## src/rtl/alien_wave_controller.sv

```systemverilog
// Alien wave sequencer: spawns aliens, tracks flight, scores dodges and lives.
// Ports:
//   clk, rst_n     : clock, async active-low reset
//   start          : begin/restart a game (IDLE/OVER only)
//   traj_ready     : alien on-screen with a valid position
//   traj_collision : alien hit the spaceship
//   spawn          : one-clock registered pulse restarting the trajectory
//   angle_state    : approach direction of the current alien
//   lives, score   : remaining lives and aliens dodged
//   game_over      : lives exhausted
//   busy           : game in progress (not IDLE/OVER)
module alien_wave_controller #(
  parameter int unsigned LIVES       = 3,
  parameter int unsigned SPAWN_GAP   = 8,
  parameter int unsigned FLY_TIMEOUT = 200,
  parameter logic [7:0]  LFSR_SEED   = 8'hA5
) (
  input  logic       clk,
  input  logic       rst_n,
  input  logic       start,
  input  logic       traj_ready,
  input  logic       traj_collision,
  output logic       spawn,
  output logic [3:0] angle_state,
  output logic [2:0] lives,
  output logic [7:0] score,
  output logic       game_over,
  output logic       busy
);

  typedef enum logic [2:0] {
    IDLE,
    SPAWN,
    ARM,
    FLY,
    HIT,
    GAP,
    OVER
  } state_t;

  localparam logic [2:0] LIVES_INIT = 3'(LIVES);
  localparam logic [9:0] FLY_LAST   = 10'(FLY_TIMEOUT - 1);
  localparam logic [7:0] GAP_LAST   = 8'(SPAWN_GAP - 1);

  state_t     state_q, state_d;
  logic [7:0] lfsr_q, lfsr_d;
  logic [3:0] angle_q, angle_d;
  logic [2:0] lives_q, lives_d;
  logic [7:0] score_q, score_d;
  logic       spawn_q, spawn_d;
  logic [9:0] fly_cnt_q, fly_cnt_d;
  logic [7:0] gap_cnt_q, gap_cnt_d;

  logic       timeout;
  logic [7:0] score_inc;

  assign timeout   = (fly_cnt_q == FLY_LAST);
  assign score_inc = (score_q == 8'hFF) ? score_q
                                        : score_q + 8'd1;

  always_comb begin
    state_d   = state_q;
    lfsr_d    = {lfsr_q[6:0],
                 lfsr_q[7] ^ lfsr_q[5] ^
                 lfsr_q[4] ^ lfsr_q[3]};
    angle_d   = angle_q;
    lives_d   = lives_q;
    score_d   = score_q;
    spawn_d   = 1'b0;
    fly_cnt_d = fly_cnt_q;
    gap_cnt_d = gap_cnt_q;
    unique case (state_q)
      IDLE, OVER: begin
        if (start) begin
          lives_d = LIVES_INIT;
          score_d = 8'd0;
          state_d = SPAWN;
        end
      end
      SPAWN: begin
        spawn_d   = 1'b1;
        angle_d   = lfsr_q[3:0];
        fly_cnt_d = 10'd0;
        state_d   = ARM;
      end
      ARM: begin
        // ready is low while the generator initialises,
        // so only collision or timeout leave ARM early
        fly_cnt_d = fly_cnt_q + 10'd1;
        if (traj_collision) begin
          state_d = HIT;
        end else if (timeout) begin
          gap_cnt_d = 8'd0;
          state_d   = GAP;
        end else if (traj_ready) begin
          state_d = FLY;
        end
      end
      FLY: begin
        fly_cnt_d = fly_cnt_q + 10'd1;
        if (traj_collision) begin
          state_d = HIT;
        end else if (!traj_ready || timeout) begin
          score_d   = score_inc;
          gap_cnt_d = 8'd0;
          state_d   = GAP;
        end
      end
      HIT: begin
        lives_d   = (lives_q == 3'd0) ? 3'd0
                                      : lives_q - 3'd1;
        gap_cnt_d = 8'd0;
        state_d   = (lives_q <= 3'd1) ? OVER : GAP;
      end
      GAP: begin
        // collision may still be held here; ignored
        gap_cnt_d = gap_cnt_q + 8'd1;
        if (gap_cnt_q == GAP_LAST) begin
          state_d = SPAWN;
        end
      end
      default: begin
        state_d = IDLE;
      end
    endcase
  end

  always_ff @(posedge clk or negedge rst_n) begin
    if (!rst_n) begin
      state_q   <= IDLE;
      lfsr_q    <= LFSR_SEED;
      angle_q   <= 4'd0;
      lives_q   <= 3'd0;
      score_q   <= 8'd0;
      spawn_q   <= 1'b0;
      fly_cnt_q <= 10'd0;
      gap_cnt_q <= 8'd0;
    end else begin
      state_q   <= state_d;
      lfsr_q    <= lfsr_d;
      angle_q   <= angle_d;
      lives_q   <= lives_d;
      score_q   <= score_d;
      spawn_q   <= spawn_d;
      fly_cnt_q <= fly_cnt_d;
      gap_cnt_q <= gap_cnt_d;
    end
  end

  assign spawn       = spawn_q;
  assign angle_state = angle_q;
  assign lives       = lives_q;
  assign score       = score_q;
  assign game_over   = (state_q == OVER);
  assign busy        = (state_q != IDLE) &&
                       (state_q != OVER);

endmodule

```

## config.mk

```make
export PLATFORM = ihp-sg13g2
export DESIGN_NAME = alien_wave_controller
export DESIGN_NICKNAME = d
export VERILOG_FILES = /design/src/rtl/alien_wave_controller.sv
export SDC_FILE = /design/constraint.sdc
export NUM_CORES = 1
export LEC_CHECK = 0
export ABC_AREA = 1
export CAP_MARGIN = 20
export CORE_MARGIN = 20
export CORE_UTILIZATION = 61
export DETAILED_ROUTE_END_ITERATION = 16
export DONT_BUFFER_PORTS = 1
export GPL_TIMING_DRIVEN = 0
export PLACE_DENSITY_LB_ADDON = 0.15
export SYNTH_ARGS = -nofsm -noshare
export SYNTH_HDL_FRONTEND = slang
export SYNTH_SLANG_ARGS = --single-unit
```

## constraint.sdc

```tcl
create_clock -name clk -period 1.4 [get_ports clk]
set_input_delay 0.07 -clock clk [delete_from_list [all_inputs] [get_ports clk]]
set_output_delay 0.07 -clock clk [all_outputs]
set_load 0.1 [all_outputs]
```

## ihp-sg13g2_excerpts/config.mk

```make
# Excerpt of ihp-sg13g2/config.mk
# The design's config.mk overrides what is set with ?=.
export DONT_USE_CELLS += \
sg13g2_lgcp_1 \
sg13g2_sighold \
sg13g2_slgcp_1 \
sg13g2_dfrbp_2
export CORE_MARGIN ?= 17.5
export PLACE_DENSITY ?= 0.65
export MIN_ROUTING_LAYER    ?= Metal2
export MAX_ROUTING_LAYER    ?= Metal5
```

## ihp-sg13g2_excerpts/tech.lef

```lef
# Excerpt of ihp-sg13g2/lef/sg13g2_tech.lef
LAYER Metal1
  TYPE ROUTING ;
  DIRECTION HORIZONTAL ;
  PITCH 0.42 ;
  WIDTH 0.16 ;
END Metal1
LAYER Metal2
  TYPE ROUTING ;
  DIRECTION VERTICAL ;
  PITCH 0.48 ;
  WIDTH 0.20 ;
END Metal2
LAYER Metal3
  TYPE ROUTING ;
  DIRECTION HORIZONTAL ;
  PITCH 0.42 ;
  WIDTH 0.20 ;
END Metal3
LAYER Metal4
  TYPE ROUTING ;
  DIRECTION VERTICAL ;
  PITCH 0.48 ;
  WIDTH 0.20 ;
END Metal4
LAYER Metal5
  TYPE ROUTING ;
  DIRECTION HORIZONTAL ;
  PITCH 0.42 ;
  WIDTH 0.20 ;
END Metal5
# Excerpt of ihp-sg13g2/lef/sg13g2_stdcell.lef
SITE CoreSite
  CLASS CORE ;
  SIZE 0.48 BY 3.78 ;
END CoreSite
```

## ihp-sg13g2_excerpts/setRC.tcl

```tcl
# Excerpt of ihp-sg13g2/setRC.tcl
# kohm/um and pF/um, for estimates until the routed wires are extracted.
set_layer_rc -layer Metal2 -resistance 2.53519E-03 -capacitance 1.69121E-04
set_layer_rc -layer Metal3 -resistance 1.54329E-03 -capacitance 1.82832E-04
set_layer_rc -layer Metal4 -resistance 6.31424E-04 -capacitance 1.66454E-04
set_layer_rc -layer Metal5 -resistance 6.84051E-04 -capacitance 8.57431E-05
set_wire_rc -signal -resistance 2.07259E-03 -capacitance 1.73072E-04
set_wire_rc -clock -resistance 2.48603E-03 -capacitance 1.44812E-04
```

## ihp-sg13g2_excerpts/cells.lib

```liberty
/* An excerpt, not the whole library; the values are those that the flow read. It holds, for a
   selection of cell families, the type with the most instances after synthesis of run 1. Some cells
   of the worst setup path after synthesis of run 1 are included. Delay tables are given for some
   arcs of that path. Further tables are examples, with their first few index points only. Other
   cells, attributes and tables are omitted. */
/* ihp-sg13g2/lib/sg13g2_stdcell_typ_1p20V_25C.lib */
library (sg13g2_stdcell_typ_1p20V_25C) {
  delay_model : table_lookup;
  capacitive_load_unit (1,pf);
  leakage_power_unit : "1pW";
  time_unit : "1ns";
  voltage_unit : "1V";
  nom_temperature : 25;
  nom_voltage : 1.2;
  operating_conditions (sg13g2_stdcell_typ_1p20V_25C) {
    process : 1;
    temperature : 25;
    voltage : 1.2;
  }
  power_lut_template (POWER_7x7ds1) {
    variable_1 : input_transition_time;
    variable_2 : total_output_net_capacitance;
  }
  lu_table_template (TIMING_DELAY_7x7ds1) {
    variable_1 : input_net_transition;
    variable_2 : total_output_net_capacitance;
  }
  power_lut_template (passive_POWER_7x1ds1) {
    variable_1 : input_transition_time;
  }
  cell (sg13g2_dfrbpq_1) {
    area : 48.9888;
    cell_leakage_power : 510.516;
    pin (Q) {
      direction : "output";
      function : "IQ";
      timing () {
        related_pin : "CLK";
        timing_sense : non_unate;
        timing_type : rising_edge;
        cell_rise (TIMING_DELAY_7x7ds1) {
          index_1 ("0.0186, 0.0966, 0.174, 0.3294, 0.6408, 1.263, 2.5074");
          index_2 ("0.001, 0.0234, 0.039, 0.0648, 0.108, 0.18, 0.3");
          values ( \
            "0.156312, 0.221556, 0.264872, 0.336742, 0.456284, 0.655461, 0.98727", \
            "0.193883, 0.259702, 0.303134, 0.374646, 0.494267, 0.693571, 1.02603", \
            "0.219552, 0.28525, 0.328671, 0.400172, 0.519756, 0.718981, 1.05283", \
            "0.258003, 0.323679, 0.367198, 0.438686, 0.558207, 0.75734, 1.0894", \
            "0.313349, 0.378983, 0.422406, 0.494019, 0.613563, 0.812697, 1.14462", \
            "0.389671, 0.455303, 0.498808, 0.570266, 0.689911, 0.889149, 1.22102", \
            "0.492522, 0.55849, 0.601935, 0.673454, 0.793027, 0.992345, 1.32417" \
          );
        }
      }
    }
    pin (CLK) {
      direction : "input";
      capacitance : 0.00276968;
      internal_power () {
        rise_power (passive_POWER_7x1ds1) {
          index_1 ("0.0186, 0.0966");
          values ( \
            "0.0110468, 0.0106605" \
          );
        }
      }
    }
    pin (D) {
      direction : "input";
      capacitance : 0.00141962;
    }
    pin (RESET_B) {
      direction : "input";
      capacitance : 0.00508666;
    }
    ff (IQ,IQN) {
      clear : "RESET_B'";
      clocked_on : "CLK";
      next_state : "D";
    }
  }
  cell (sg13g2_inv_1) {
    area : 5.4432;
    cell_leakage_power : 63.0032;
    pin (Y) {
      direction : "output";
      function : "!(A)";
    }
    pin (A) {
      direction : "input";
      capacitance : 0.00286745;
    }
  }
  cell (sg13g2_nand2_1) {
    area : 7.2576;
    cell_leakage_power : 81.2456;
    pin (Y) {
      direction : "output";
      function : "!(A*B)";
      internal_power () {
        related_pin : "B";
        rise_power (POWER_7x7ds1) {
          index_1 ("0.0186, 0.0966, 0.174");
          index_2 ("0.001, 0.0234, 0.039");
          values ( \
            "0.00191815, 0.00206323, 0.00203896", \
            "0.00176814, 0.00192937, 0.00193448", \
            "0.00188254, 0.00186873, 0.00190522" \
          );
        }
      }
    }
    pin (A) {
      direction : "input";
      capacitance : 0.00288593;
    }
    pin (B) {
      direction : "input";
      capacitance : 0.00297812;
    }
  }
  cell (sg13g2_nand2_2) {
    area : 10.8864;
    pin (Y) {
      direction : "output";
      function : "!(A*B)";
      timing () {
        related_pin : "A";
        timing_sense : negative_unate;
        timing_type : combinational;
        cell_fall (TIMING_DELAY_7x7ds1) {
          index_1 ("0.0186, 0.0966, 0.174, 0.3294, 0.6408, 1.263, 2.5074");
          index_2 ("0.001, 0.0468, 0.078, 0.1296, 0.216, 0.36, 0.6");
          values ( \
            "0.027759, 0.128487, 0.194985, 0.3049, 0.488909, 0.795165, 1.30555", \
            "0.0486642, 0.169885, 0.237191, 0.347275, 0.531201, 0.837848, 1.34838", \
            "0.0604594, 0.205843, 0.277278, 0.388975, 0.572965, 0.879277, 1.39052", \
            "0.0763355, 0.262417, 0.345925, 0.467489, 0.655471, 0.962134, 1.4726", \
            "0.099341, 0.346731, 0.452737, 0.598365, 0.809961, 1.12933, 1.64114", \
            "0.131764, 0.467953, 0.607116, 0.796369, 1.05556, 1.42464, 1.97195", \
            "0.178595, 0.631576, 0.82412, 1.07624, 1.41814, 1.88283, 2.53313" \
          );
        }
      }
    }
    pin (A) {
      direction : "input";
      capacitance : 0.00559162;
    }
    pin (B) {
      direction : "input";
      capacitance : 0.00571313;
    }
  }
  cell (sg13g2_nor2_1) {
    area : 7.2576;
    cell_leakage_power : 82.9235;
    pin (Y) {
      direction : "output";
      function : "!(A+B)";
    }
    pin (A) {
      direction : "input";
      capacitance : 0.00304068;
    }
    pin (B) {
      direction : "input";
      capacitance : 0.00291906;
    }
  }
  cell (sg13g2_nor3_2) {
    area : 16.3296;
    pin (Y) {
      direction : "output";
      function : "!(A+B+C)";
      timing () {
        related_pin : "C";
        timing_sense : negative_unate;
        timing_type : combinational;
        cell_rise (TIMING_DELAY_7x7ds1) {
          index_1 ("0.0186, 0.0966, 0.174, 0.3294, 0.6408, 1.263, 2.5074");
          index_2 ("0.001, 0.0468, 0.078, 0.1296, 0.216, 0.36, 0.6");
          values ( \
            "0.0462979, 0.253526, 0.390759, 0.617562, 0.997037, 1.62928, 2.68308", \
            "0.0695274, 0.282839, 0.420789, 0.648393, 1.02916, 1.66096, 2.71514", \
            "0.0837911, 0.313448, 0.451341, 0.678827, 1.05892, 1.69223, 2.74592", \
            "0.103388, 0.372808, 0.514885, 0.74282, 1.1224, 1.75539, 2.80949", \
            "0.131708, 0.469908, 0.631673, 0.872589, 1.25616, 1.88833, 2.94145", \
            "0.171893, 0.606864, 0.806901, 1.08925, 1.50625, 2.1514, 3.20189", \
            "0.229713, 0.794729, 1.05377, 1.40776, 1.91268, 2.63493, 3.73142" \
          );
        }
      }
    }
    pin (A) {
      direction : "input";
      capacitance : 0.00575969;
    }
    pin (B) {
      direction : "input";
      capacitance : 0.0057518;
    }
    pin (C) {
      direction : "input";
      capacitance : 0.00557185;
    }
  }
}
```

## The excerpt's cells in the synthesized netlist of run 1

Cells by type:

| library cell | count | total area (um^2) |
|---|---|---|
| nand2_1 | 46 | 333.8 |
| dfrbpq_1 | 45 | 2204.5 |
| inv_1 | 38 | 206.8 |
| nor2_1 | 33 | 239.5 |
| nand2_2 | 3 | 32.7 |
| nor3_2 | 1 | 16.3 |
| other types (18) | 102 | 1021.4 |
| all cells | 268 | 4055.1 |

## Cell delays on the worst setup path before layout of run 1

No wires, ideal clock.

- Kind: flip-flop to flip-flop
- Launch clock arrival: 0.0000 ns

Arc by arc:

| library cell | pins | transitions | input slew (ns) | fanout | load capacitance (pF) | arc delay (ns) |
|---|---|---|---|---|---|---|
| dfrbpq_1 | CLK to Q | rise to rise | 0.0000 | 6 | 0.1153 | 0.4675 |
| nand3_1 | B to Y | rise to fall | 0.4718 | 3 | 0.0111 | 0.2304 |
| nor3_2 | C to Y | fall to rise | 0.1823 | 4 | 0.0120 | 0.1404 |
| nand4_1 | A to Y | rise to fall | 0.1320 | 2 | 0.0057 | 0.1321 |
| nand3_1 | A to Y | fall to rise | 0.1549 | 1 | 0.0087 | 0.0925 |
| buf_8 | A to X | rise to rise | 0.0741 | 9 | 0.0290 | 0.0939 |
| nand2_2 | A to Y | rise to fall | 0.0303 | 8 | 0.0228 | 0.0802 |
| nand2_1 | A to Y | fall to rise | 0.0794 | 1 | 0.0029 | 0.0460 |
| nand2_1 | A to Y | rise to fall | 0.0390 | 1 | 0.0014 | 0.0380 |

- Data arrival time: 1.3211 ns
- Data required time: 1.2790 ns
- Slack: -0.0420 ns

==> impl_metrics.py, run 1 <==
metrics = {
    "run_status": {
        "status": "finished, violations left",
        "violations": "negative setup slack",
    },
    "synth": {
        "synth-compound-area-share": 0.0850,
        "synthMuxAreaShare": 0.00895,
        "synth_area_um2": 4060,
        "syn_nets": 273,
        "synth.avg_cell_area_um2": 15.1,
        "synth-xor-area-share": 0.0179,
        "yosys_warnings": 1,
        "synthCells": 268,
        "synth.distinct_cells": 24,
        "synthSimpleGateAreaFrac": 0.277,
        "seq_area_frac_synth": 0.544,
        "synth_comb_area_leader": "simple AND/OR/NAND/NOR gates",
        "ys_ff_latch": 45,
    },
    "timing": {
        "hold_viol": 0,
        "drv_fanout": 0,
        "max_slew_margin": 0.732,
        "min_period_ns": 1.41,
        "slew_violations": 0,
        "fmax_mhz": 708,
        "tightest_slew_ns": 0.673,
        "finClkSkew_ns": 0.00679,
        "fin_ws_ns": -0.0120,
        "setup_violations": 8,
        "period_share": 1.01,
        "rsz0062_at_grt": "yes",
    },
    "floorplan": {
        "coreArea_um2": 6130,
        "std_cell_rows": 20,
        "n_tap_cell": 0,
        "num_io_pins": 23,
        "die_y_um": 122,
        "start_util": 0.661,
        "fp.dieArea_um2": 14800,
        "die_x_um": 122,
    },
    "global_routing": {
        "grt_usage": 0.0648,
        "overflow": 0,
        "grt_pass1_vias": 1810,
        "grt_max_degree": 46,
        "antenna_found_initial": 0,
        "grt_pass1_wl_um": 10400,
    },
    "finish": {
        "drive_gt1_frac": 0.166,
        "num-nets-final": 312,
        "fin_area_um2": 4540,
        "layout.cells.most_common_list": "inv_1, dfrbpq_1, nand2_1",
        "insertedDiodeCount": 0,
        "layout_commonest_cell": "inv_1",
        "area.growth.synth_to_final_pct": 12.0,
    },
    "critical_path": {
        "rr_worst_depth": 10,
        "cp-start-kind": "register",
        "cp.required_ns": 1.51,
        "cp-end-kind": "register",
        "worstPathArrival_ns": 1.53,
        "cp_max_fo": 8,
        "crit_type": "register to register",
    },
    "placement": {
        "hpwl_um": 4350,
        "dp_slack_ns": -0.267,
        "place.gp.congestion": 0.497,
        "portBuffers": 0,
        "post_dp_cell_area_um2": 4090,
    },
    "detailed_routing": {
        "avgViaCountPerCell": 5.85,
        "via_count": 1802,
        "drt_first_pass_iters": 4,
        "wirelength_um": 6480,
        "avgRoutedWirePerCell_um": 21.0,
        "drc": 0,
        "drt_iter0_drc": 65,
        "antenna_left": 0,
    },
    "worst_hold_path": {
        "hold_class": "primary input to register",
        "holdPathStages": 3,
    },
    "clock_network": {
        "cts.sinks": 45,
        "root_buffer": "buf_4",
        "cts_made_buffers": 9,
        "clk_latency_ns": 0.23,
        "h-tree-depth": 3,
        "clk_pin_slew_ns": 0.05,
        "cts_tree": "built",
        "clock_path_buffers": 2,
    },
    "power_and_ir_drop": {
        "ir_worst_vdd_uv": 15600,
        "p_leak_nw": 124,
        "powerDensity_nw_per_um2": 896,
    },
    "flow_run": {
        "drv_cap": 0,
    },
}
per-layer routing:
metal   wire length, um  GRT usage  vias to the layer above
Metal5                0          0                        -
Metal4              322    0.00262                        0
Metal3             2940      0.104                       62
Metal2             3220      0.159                      763
Metal1                -          -                      977
worst max-delay path, cell delays in order (launching register included):
cell      delay, ns
dfrbpq_2       0.36
nand3_1        0.15
buf_2          0.11
nor3_2         0.09
nand4_1        0.15
nand3_1        0.10
buf_4          0.12
nand2_2        0.05
buf_8          0.10
nand2_2        0.04
nand2_2        0.04
metrics by stage:
stage                     hold slack (ns)   util  TNS, ns  instances  total power [W]
final                              0.0301  0.741  -0.0416        308          0.00407
after floorplan                     0.167      -        0        268          0.00325
after detailed placement            0.186  0.667    -2.04        272          0.00345
after global placement              0.185  0.663   -0.358        268          0.00341
after global routing               0.0158  0.741   -0.721        308          0.00428
after CTS                          0.0167  0.715    -1.28        298          0.00400
cell type report:
cell class	instances	area [um2]
inverter	40	223
multi-input combinational	180	1660
timing repair buffer	29	263
sequential	45	2220
clock buffer	9	131
buffer	2	30.8
fill	274	1590
clock inverter	3	16.3
cell usage after synthesis:
library cell	count	area, um2
nor3_1	15	136
nand2b_1	3	27.2
a21o_1	1	12.7
and2_1	2	18.1
nor2_1	33	240
xnor2_1	4	58.1
nand3b_1	3	38.1
xor2_1	1	14.5
inv_1	38	207
nand2_2	3	32.7
a22oi_1	3	32.5
buf_1	1	7.26
nand3_1	22	200
nor2b_1	4	36.3
inv_2	2	14.5
buf_8	2	47.2
nor3_2	1	16.3
nand4_1	2	21.8
nand2_1	46	334
dfrbpq_1	45	2200
nor2_2	2	21.8
mux2_1	2	36.3
a21oi_1	16	145
o21ai_1	17	154
kinds of logic after synthesis:
kind of cell | after synthesis
mux | 2
xor+xnor | 5
simple gates | 136
compound gates | 37
buf+inv | 43
flops | 45
sequential cells by signal, summed over array words and instances, names as in the netlist:
name	cells
fly_cnt_q	10
lives	3
gap_cnt_q	8
state_q	3
score	8
angle_state	4
lfsr_q	8
spawn	1
final timing paths:
path	from	slack (ns)	to
worst max-delay path	score[0]	-0.01	score[4]
worst min-delay path	traj_collision	0.03	state_q[0]
worst max register to register	score[0]	-0.01	score[4]
worst min register to register	lfsr_q[6]	0.23	lfsr_q[7]
max in group asynchronous	rst_n	0.46	gap_cnt_q[3]
min in group asynchronous	rst_n	0.60	fly_cnt_q[6]
power breakdown:
group / switching [W] / total (W) / internal [W]
registers: 0.000523 / 0.00263 / 0.00210
clock network: 0.000275 / 0.000517 / 0.000243
logic: 0.000587 / 0.000928 / 0.000341
repair_timing:
item,CTS,global route
resized for setup,9,19
hold buffers,1,0
setup endpoints to repair,9,14
setup buffers,15,7
pin swaps,5,9
hold endpoints to repair,45,0
Power figures use the tool's default switching activity.
==> run 2, diff against run 1 <==
--- a/config.mk
+++ b/config.mk
@@ -9,4 +9,5 @@
 export CAP_MARGIN = 20
-export CORE_MARGIN = 20
-export CORE_UTILIZATION = 61
+export CELL_PAD_IN_SITES_DETAIL_PLACEMENT = 1
+export CELL_PAD_IN_SITES_GLOBAL_PLACEMENT = 2
+export CORE_UTILIZATION = 40
 export DETAILED_ROUTE_END_ITERATION = 16
--- a/constraint.sdc
+++ b/constraint.sdc
@@ -3,2 +3,2 @@
 set_output_delay 0.07 -clock clk [all_outputs]
-set_load 0.1 [all_outputs]
+set_load 0.01 [all_outputs]
==> run 2 against run 1 <==
Against the previous run:
- the run ends with max-fanout violations unresolved
- combinational power decreased by 11%
- count of clock-buffer cells in the layout did not move
- final area shrank 2.9%
- routed wire length is 8.5% higher
- largest cell class unchanged
- critical path depth is 1 higher
- die area increased by 25%
- final cell count shrank 3.6%
- register-to-register slack improved by 0.12 ns
- clock power increased by 4.6%
==> impl_metrics.py, run 2 (synthesized netlist as in run 1, its figures left out) <==
metrics = {
    "run_status": {
        "violations": "max-fanout violations",
        "status": "finished, violations left",
    },
    "worst_hold_path": {
        "worstHoldStart": "traj_collision",
        "min_to": "state_q[0]",
        "hold_class": "primary input to register",
        "holdPathStages": 3,
    },
    "floorplan": {
        "die_y_um": 136,
        "coreArea_um2": 9860,
        "n_tap_cell": 0,
        "start_util": 0.411,
        "fp.dieArea_um2": 18400,
        "die_x_um": 136,
        "num_io_pins": 23,
        "std_cell_rows": 26,
    },
    "clock_network": {
        "cts.sinks": 45,
        "cts_tree": "built",
        "h-tree-depth": 3,
        "clock_path_buffers": 2,
        "clk_pin_slew_ns": 0.05,
        "root_buffer": "buf_4",
        "cts_made_buffers": 9,
        "clk_latency_ns": 0.23,
    },
    "global_routing": {
        "overflow": 0,
        "busiest_layer": "Metal2",
        "grt_pass1_wl_um": 11400,
        "antenna_found_initial": 0,
        "grt_usage": 0.0555,
        "grt_max_degree": 46,
        "metal4_usage": 0.00102,
        "grt_use_metal2": 0.140,
        "grt_pass1_vias": 1917,
        "grtUsagemetal3": 0.0875,
    },
    "timing": {
        "max_slew_margin": 0.893,
        "tightest_slew_ns": 0.268,
        "min_period_ns": 1.29,
        "period_share": 0.921,
        "holdWs_ns": 0.0299,
        "setup_violations": 0,
        "finClkSkew_ns": 0.00645,
        "fmax_mhz": 776,
        "slew_violations": 0,
        "hold_viol": 0,
        "drv_fanout": 1,
        "fin_ws_ns": 0.111,
    },
    "finish": {
        "regMostFlops": "fly_cnt_q",
        "final_util": 0.448,
        "largest_reg_flops": 10,
        "drive_gt1_frac": 0.108,
        "insertedDiodeCount": 0,
        "area.growth.synth_to_final_pct": 8.81,
        "num-nets-final": 301,
        "layout.cells.most_common_list": "nand2_1, dfrbpq_1, inv_1",
    },
    "detailed_routing": {
        "drt_iter0_drc": 83,
        "drc": 0,
        "avgRoutedWirePerCell_um": 23.7,
        "avgViaCountPerCell": 5.94,
        "drt_first_pass_iters": 4,
        "antenna_left": 0,
        "wirelength_um": 7040,
        "via_count": 1765,
    },
    "critical_path": {
        "reg2reg_from": "state_q[2]",
        "ff2ff_setup_slack_ns": 0.11,
        "cp.required_ns": 1.51,
        "cp-start-kind": "register",
        "cp-end-kind": "register",
        "worstPathArrival_ns": 1.40,
        "cp_max_fo": 8,
        "crit_type": "register to register",
        "rr_worst_depth": 11,
        "timing.rr.end": "score[5]",
    },
    "power_and_ir_drop": {
        "powerDensity_nw_per_um2": 828,
        "ir_worst_vdd_uv": 5940,
        "p_leak_nw": 330,
    },
    "placement": {
        "place.gp.congestion": 0.438,
        "dp_slack_ns": -0.183,
        "portBuffers": 0,
        "hpwl_um": 4790,
    },
    "flow_run": {
        "drv_cap": 0,
    },
}
[run 2: changes by cell type in the layout (fill, tap and decap cells not counted), moves of 3 or more]
cell / before / now
buf_1: 24 / 13
nand2_1: 33 / 42
nand2_2: 16 / 7
dfrbpq_1: 38 / 42
dfrbpq_2: 7 / 3
nor2_1: 30 / 33
nor2_2: 5 / 2
nor3_1: 11 / 14
nor3_2: 5 / 2
[run 2: timing repair]
item                                    CTS  global route
endpoints found under the hold margin    45            45
pin swaps                                 3             4
setup buffers                             7             8
gates cloned                              0             0
gates resized for setup                   4            10
endpoints found under the setup margin    8            12
[run 2: per-stage QoR]
| step | setup TNS [ns] | cells | area (um2) | power (W) |
|---|---|---|---|---|
| floorplan | 0 | 268 | 4060 | 0.00283 |
| global placement | 0 | 268 | 4060 | 0.00303 |
| detailed placement | -1.39 | 272 | 4080 | 0.00306 |
| CTS | 0 | 291 | 4290 | 0.00362 |
| global route | -0.0296 | 297 | 4410 | 0.00388 |
| finish | 0 | 297 | 4410 | 0.00365 |
[run 2: final cells by class]
| type | count | area (um2) |
|---|---|---|
| clock inverters | 3 | 16.3 |
| inverters | 40 | 221 |
| multi-input cells | 180 | 1600 |
| flip-flops and latches | 45 | 2210 |
| repair buffers | 18 | 207 |
| plain buffers | 2 | 30.8 |
| fillers | 695 | 5450 |
| clock buffers | 9 | 131 |
[run 2: how the worst max path moves through the flow]
stage	start	cells past startpoint	to	slack, ns
6_report	state_q[2]	11	score[5]	0.11
3_5_place_dp	score[0]	9	score[5]	-0.18
5_1_grt	state_q[2]	11	state_q[2]	-0.02
2_1_floorplan	score[0]	8	score[0]	0.32
4_1_cts	score[0]	9	score[5]	0.004
3_3_place_gp	score[0]	8	score[1]	0.06
[run 2: routing by layer]
layer | vias up | routed length (um)
Metal1 | 957 | -
Metal4 | 0 | 46
Metal3 | 8 | 2970
Metal2 | 800 | 4020
Metal5 | - | 0
[run 2: critical path, stage by stage (launching register included)]
cell,delay [ns]
dfrbpq_1,0.23
inv_2,0.06
nand2_2,0.09
inv_2,0.07
nor2_1,0.11
nand3_1,0.13
buf_8,0.11
buf_2,0.12
nand2_2,0.06
buf_2,0.10
nand2_2,0.05
nand2_1,0.04
[run 2: report_power, final]
group          switching (W)  internal, W  total [W]
Combinational       0.000500     0.000326   0.000827
Clock               0.000297     0.000243   0.000541
Sequential          0.000187      0.00210    0.00229
Total               0.000985      0.00267    0.00365
==> run 3, diff against run 2 <==
- MAX_ROUTING_LAYER: unset -> Metal4
==> run 3 against run 2 <==
Against the previous run:
- the flow still finishes with violations (max-fanout violations)
- fmax is 0.84% higher
- largest power group unchanged
- core utilization stayed put
- final cell count stayed put
- critical path type unchanged
- power hardly changed
==> impl_metrics.py, run 3 (synthesized netlist as in run 1, its figures left out) <==
metrics = {
    "run_status": {
        "status": "finished, violations left",
        "violations": "max-fanout violations",
    },
    "clock_network": {
        "cts_tree": "built",
        "cts.sinks": 45,
        "clock_path_buffers": 2,
        "root_buffer": "buf_4",
        "cts_made_buffers": 9,
        "clk_pin_slew_ns": 0.05,
        "h-tree-depth": 3,
        "clk_latency_ns": 0.23,
    },
    "critical_path": {
        "path_cells": "inv_2 -> nand2_2 -> inv_2 -> nor2_1 -> nand3_1 -> buf_8 -> buf_2 -> nand2_2 -> buf_2 -> nand2_2 -> nand2_1",
        "slowest_delay_ns": 0.23,
        "crit_type": "register to register",
        "worstPathArrival_ns": 1.39,
        "cp-start-kind": "register",
        "worst_path_max_delay_cell": "dfrbpq_1",
        "cp.required_ns": 1.51,
        "crit_top_cell": "nand2_2",
        "cp-end-kind": "register",
        "cp_max_fo": 8,
        "crit_buf_inv": 5,
        "cp_top_family": "simple AND/OR/NAND/NOR gates",
    },
    "floorplan": {
        "num_io_pins": 23,
        "die_y_um": 136,
        "coreArea_um2": 9860,
        "fp.dieArea_um2": 18400,
        "n_tap_cell": 0,
        "die_x_um": 136,
        "start_util": 0.411,
        "std_cell_rows": 26,
    },
    "finish": {
        "layout.cells.most_common_list": "nand2_1, dfrbpq_1, inv_1",
        "num-nets-final": 301,
        "regMostFlops": "fly_cnt_q",
        "drive_gt1_frac": 0.108,
        "area.growth.synth_to_final_pct": 8.81,
        "insertedDiodeCount": 0,
        "fin_area_um2": 4410,
        "fillCellCount": 695,
        "final_util": 0.448,
        "largest_reg_flops": 10,
    },
    "placement": {
        "post_dp_cell_area_um2": 4080,
        "hpwl_um": 4790,
        "place.gp.congestion": 0.537,
        "portBuffers": 0,
    },
    "timing": {
        "min_period_ns": 1.28,
        "tightest_slew_ns": 0.269,
        "period_share": 0.913,
        "hold_viol": 0,
        "setup_violations": 0,
        "fmax_mhz": 782,
        "drv_fanout": 1,
        "slew_violations": 0,
        "max_slew_margin": 0.893,
        "timing.setup.tns_ns": 0,
        "finClkSkew_ns": 0.00654,
    },
    "detailed_routing": {
        "avgViaCountPerCell": 5.98,
        "drt_first_pass_iters": 4,
        "drc": 0,
        "avgRoutedWirePerCell_um": 23.7,
        "via_count": 1777,
        "antenna_left": 0,
        "drt_iter0_drc": 71,
        "wirelength_um": 7030,
    },
    "power_and_ir_drop": {
        "ir_worst_vdd_uv": 5940,
        "powerDensity_nw_per_um2": 827,
        "p_leak_nw": 330,
    },
    "global_routing": {
        "grt_max_degree": 46,
        "antenna_found_initial": 0,
        "grt_usage": 0.0772,
        "grt_pass1_wl_um": 11400,
        "grt_pass1_vias": 1926,
        "overflow": 0,
    },
    "worst_hold_path": {
        "hold_class": "primary input to register",
    },
    "flow_run": {
        "drv_cap": 0,
    },
}
## run 3: cell counts in the layout (fill, tap and decap cells not counted)
No cell type changed its count.
## run 3: path summary, 6_finish.rpt
check	from	endpoint	slack (ns)	cells after the start
setup / recovery	state_q[2]	score[5]	0.12	11
hold / removal	traj_collision	state_q[0]	0.03	3
setup reg to reg	state_q[2]	score[5]	0.12	11
hold reg to reg	lfsr_q[3]	lfsr_q[4]	0.23	0
max in group asynchronous	rst_n	lfsr_q[2]	1.30	1
min in group asynchronous	rst_n	state_q[0]	0.07	1
## run 3: power by group
group	switching (W)	internal (W)	total (W)
Sequential	0.000187	0.00210	0.00229
Combinational	0.000498	0.000326	0.000824
Clock	0.000297	0.000243	0.000540
## run 3: area by class of cell
cell class | instances | area [um2] | area share
Clock buffer | 9 | 131 | 0.0296
Buffer | 2 | 30.8 | 0.00699
Sequential cell | 45 | 2210 | 0.501
Clock inverter | 3 | 16.3 | 0.00370
Inverter | 40 | 221 | 0.0502
Timing Repair Buffer | 18 | 207 | 0.0469
Multi-Input combinational cell | 180 | 1600 | 0.362
## run 3: layer usage
| metal | routed length (um) | GRT usage |
|---|---|---|
| Metal4 | 82 | 0.00102 |
| Metal5 | 0 | - |
| Metal2 | 3970 | 0.140 |
| Metal3 | 2980 | 0.0873 |
## run 3: through the flow
step                      hold slack [ns]  power [W]  instances  worst slack (ns)
final                              0.0302    0.00365        297             0.122
after global routing               0.0358    0.00388        297           -0.0159
after CTS                         -0.0546    0.00362        291           0.00408
after detailed placement            0.192    0.00306        272            -0.183
after global placement              0.192    0.00303        268            0.0610
after floorplan                     0.167    0.00283        268             0.323
## run 3: timing repair
item / CTS / global route
gates resized for setup: 4 / 10
pin swaps: 3 / 4
setup buffers: 7 / 8
endpoints found under the setup margin: 8 / 12
gates cloned: 0 / 0
endpoints found under the hold margin: 45 / 45
## run 3: worst reg2reg max path, stage delays in order (launching register included)
cell	delay, ns
dfrbpq_1	0.23
inv_2	0.06
nand2_2	0.09
inv_2	0.07
nor2_1	0.11
nand3_1	0.13
buf_8	0.11
buf_2	0.12
nand2_2	0.06
buf_2	0.10
nand2_2	0.05
nand2_1	0.04
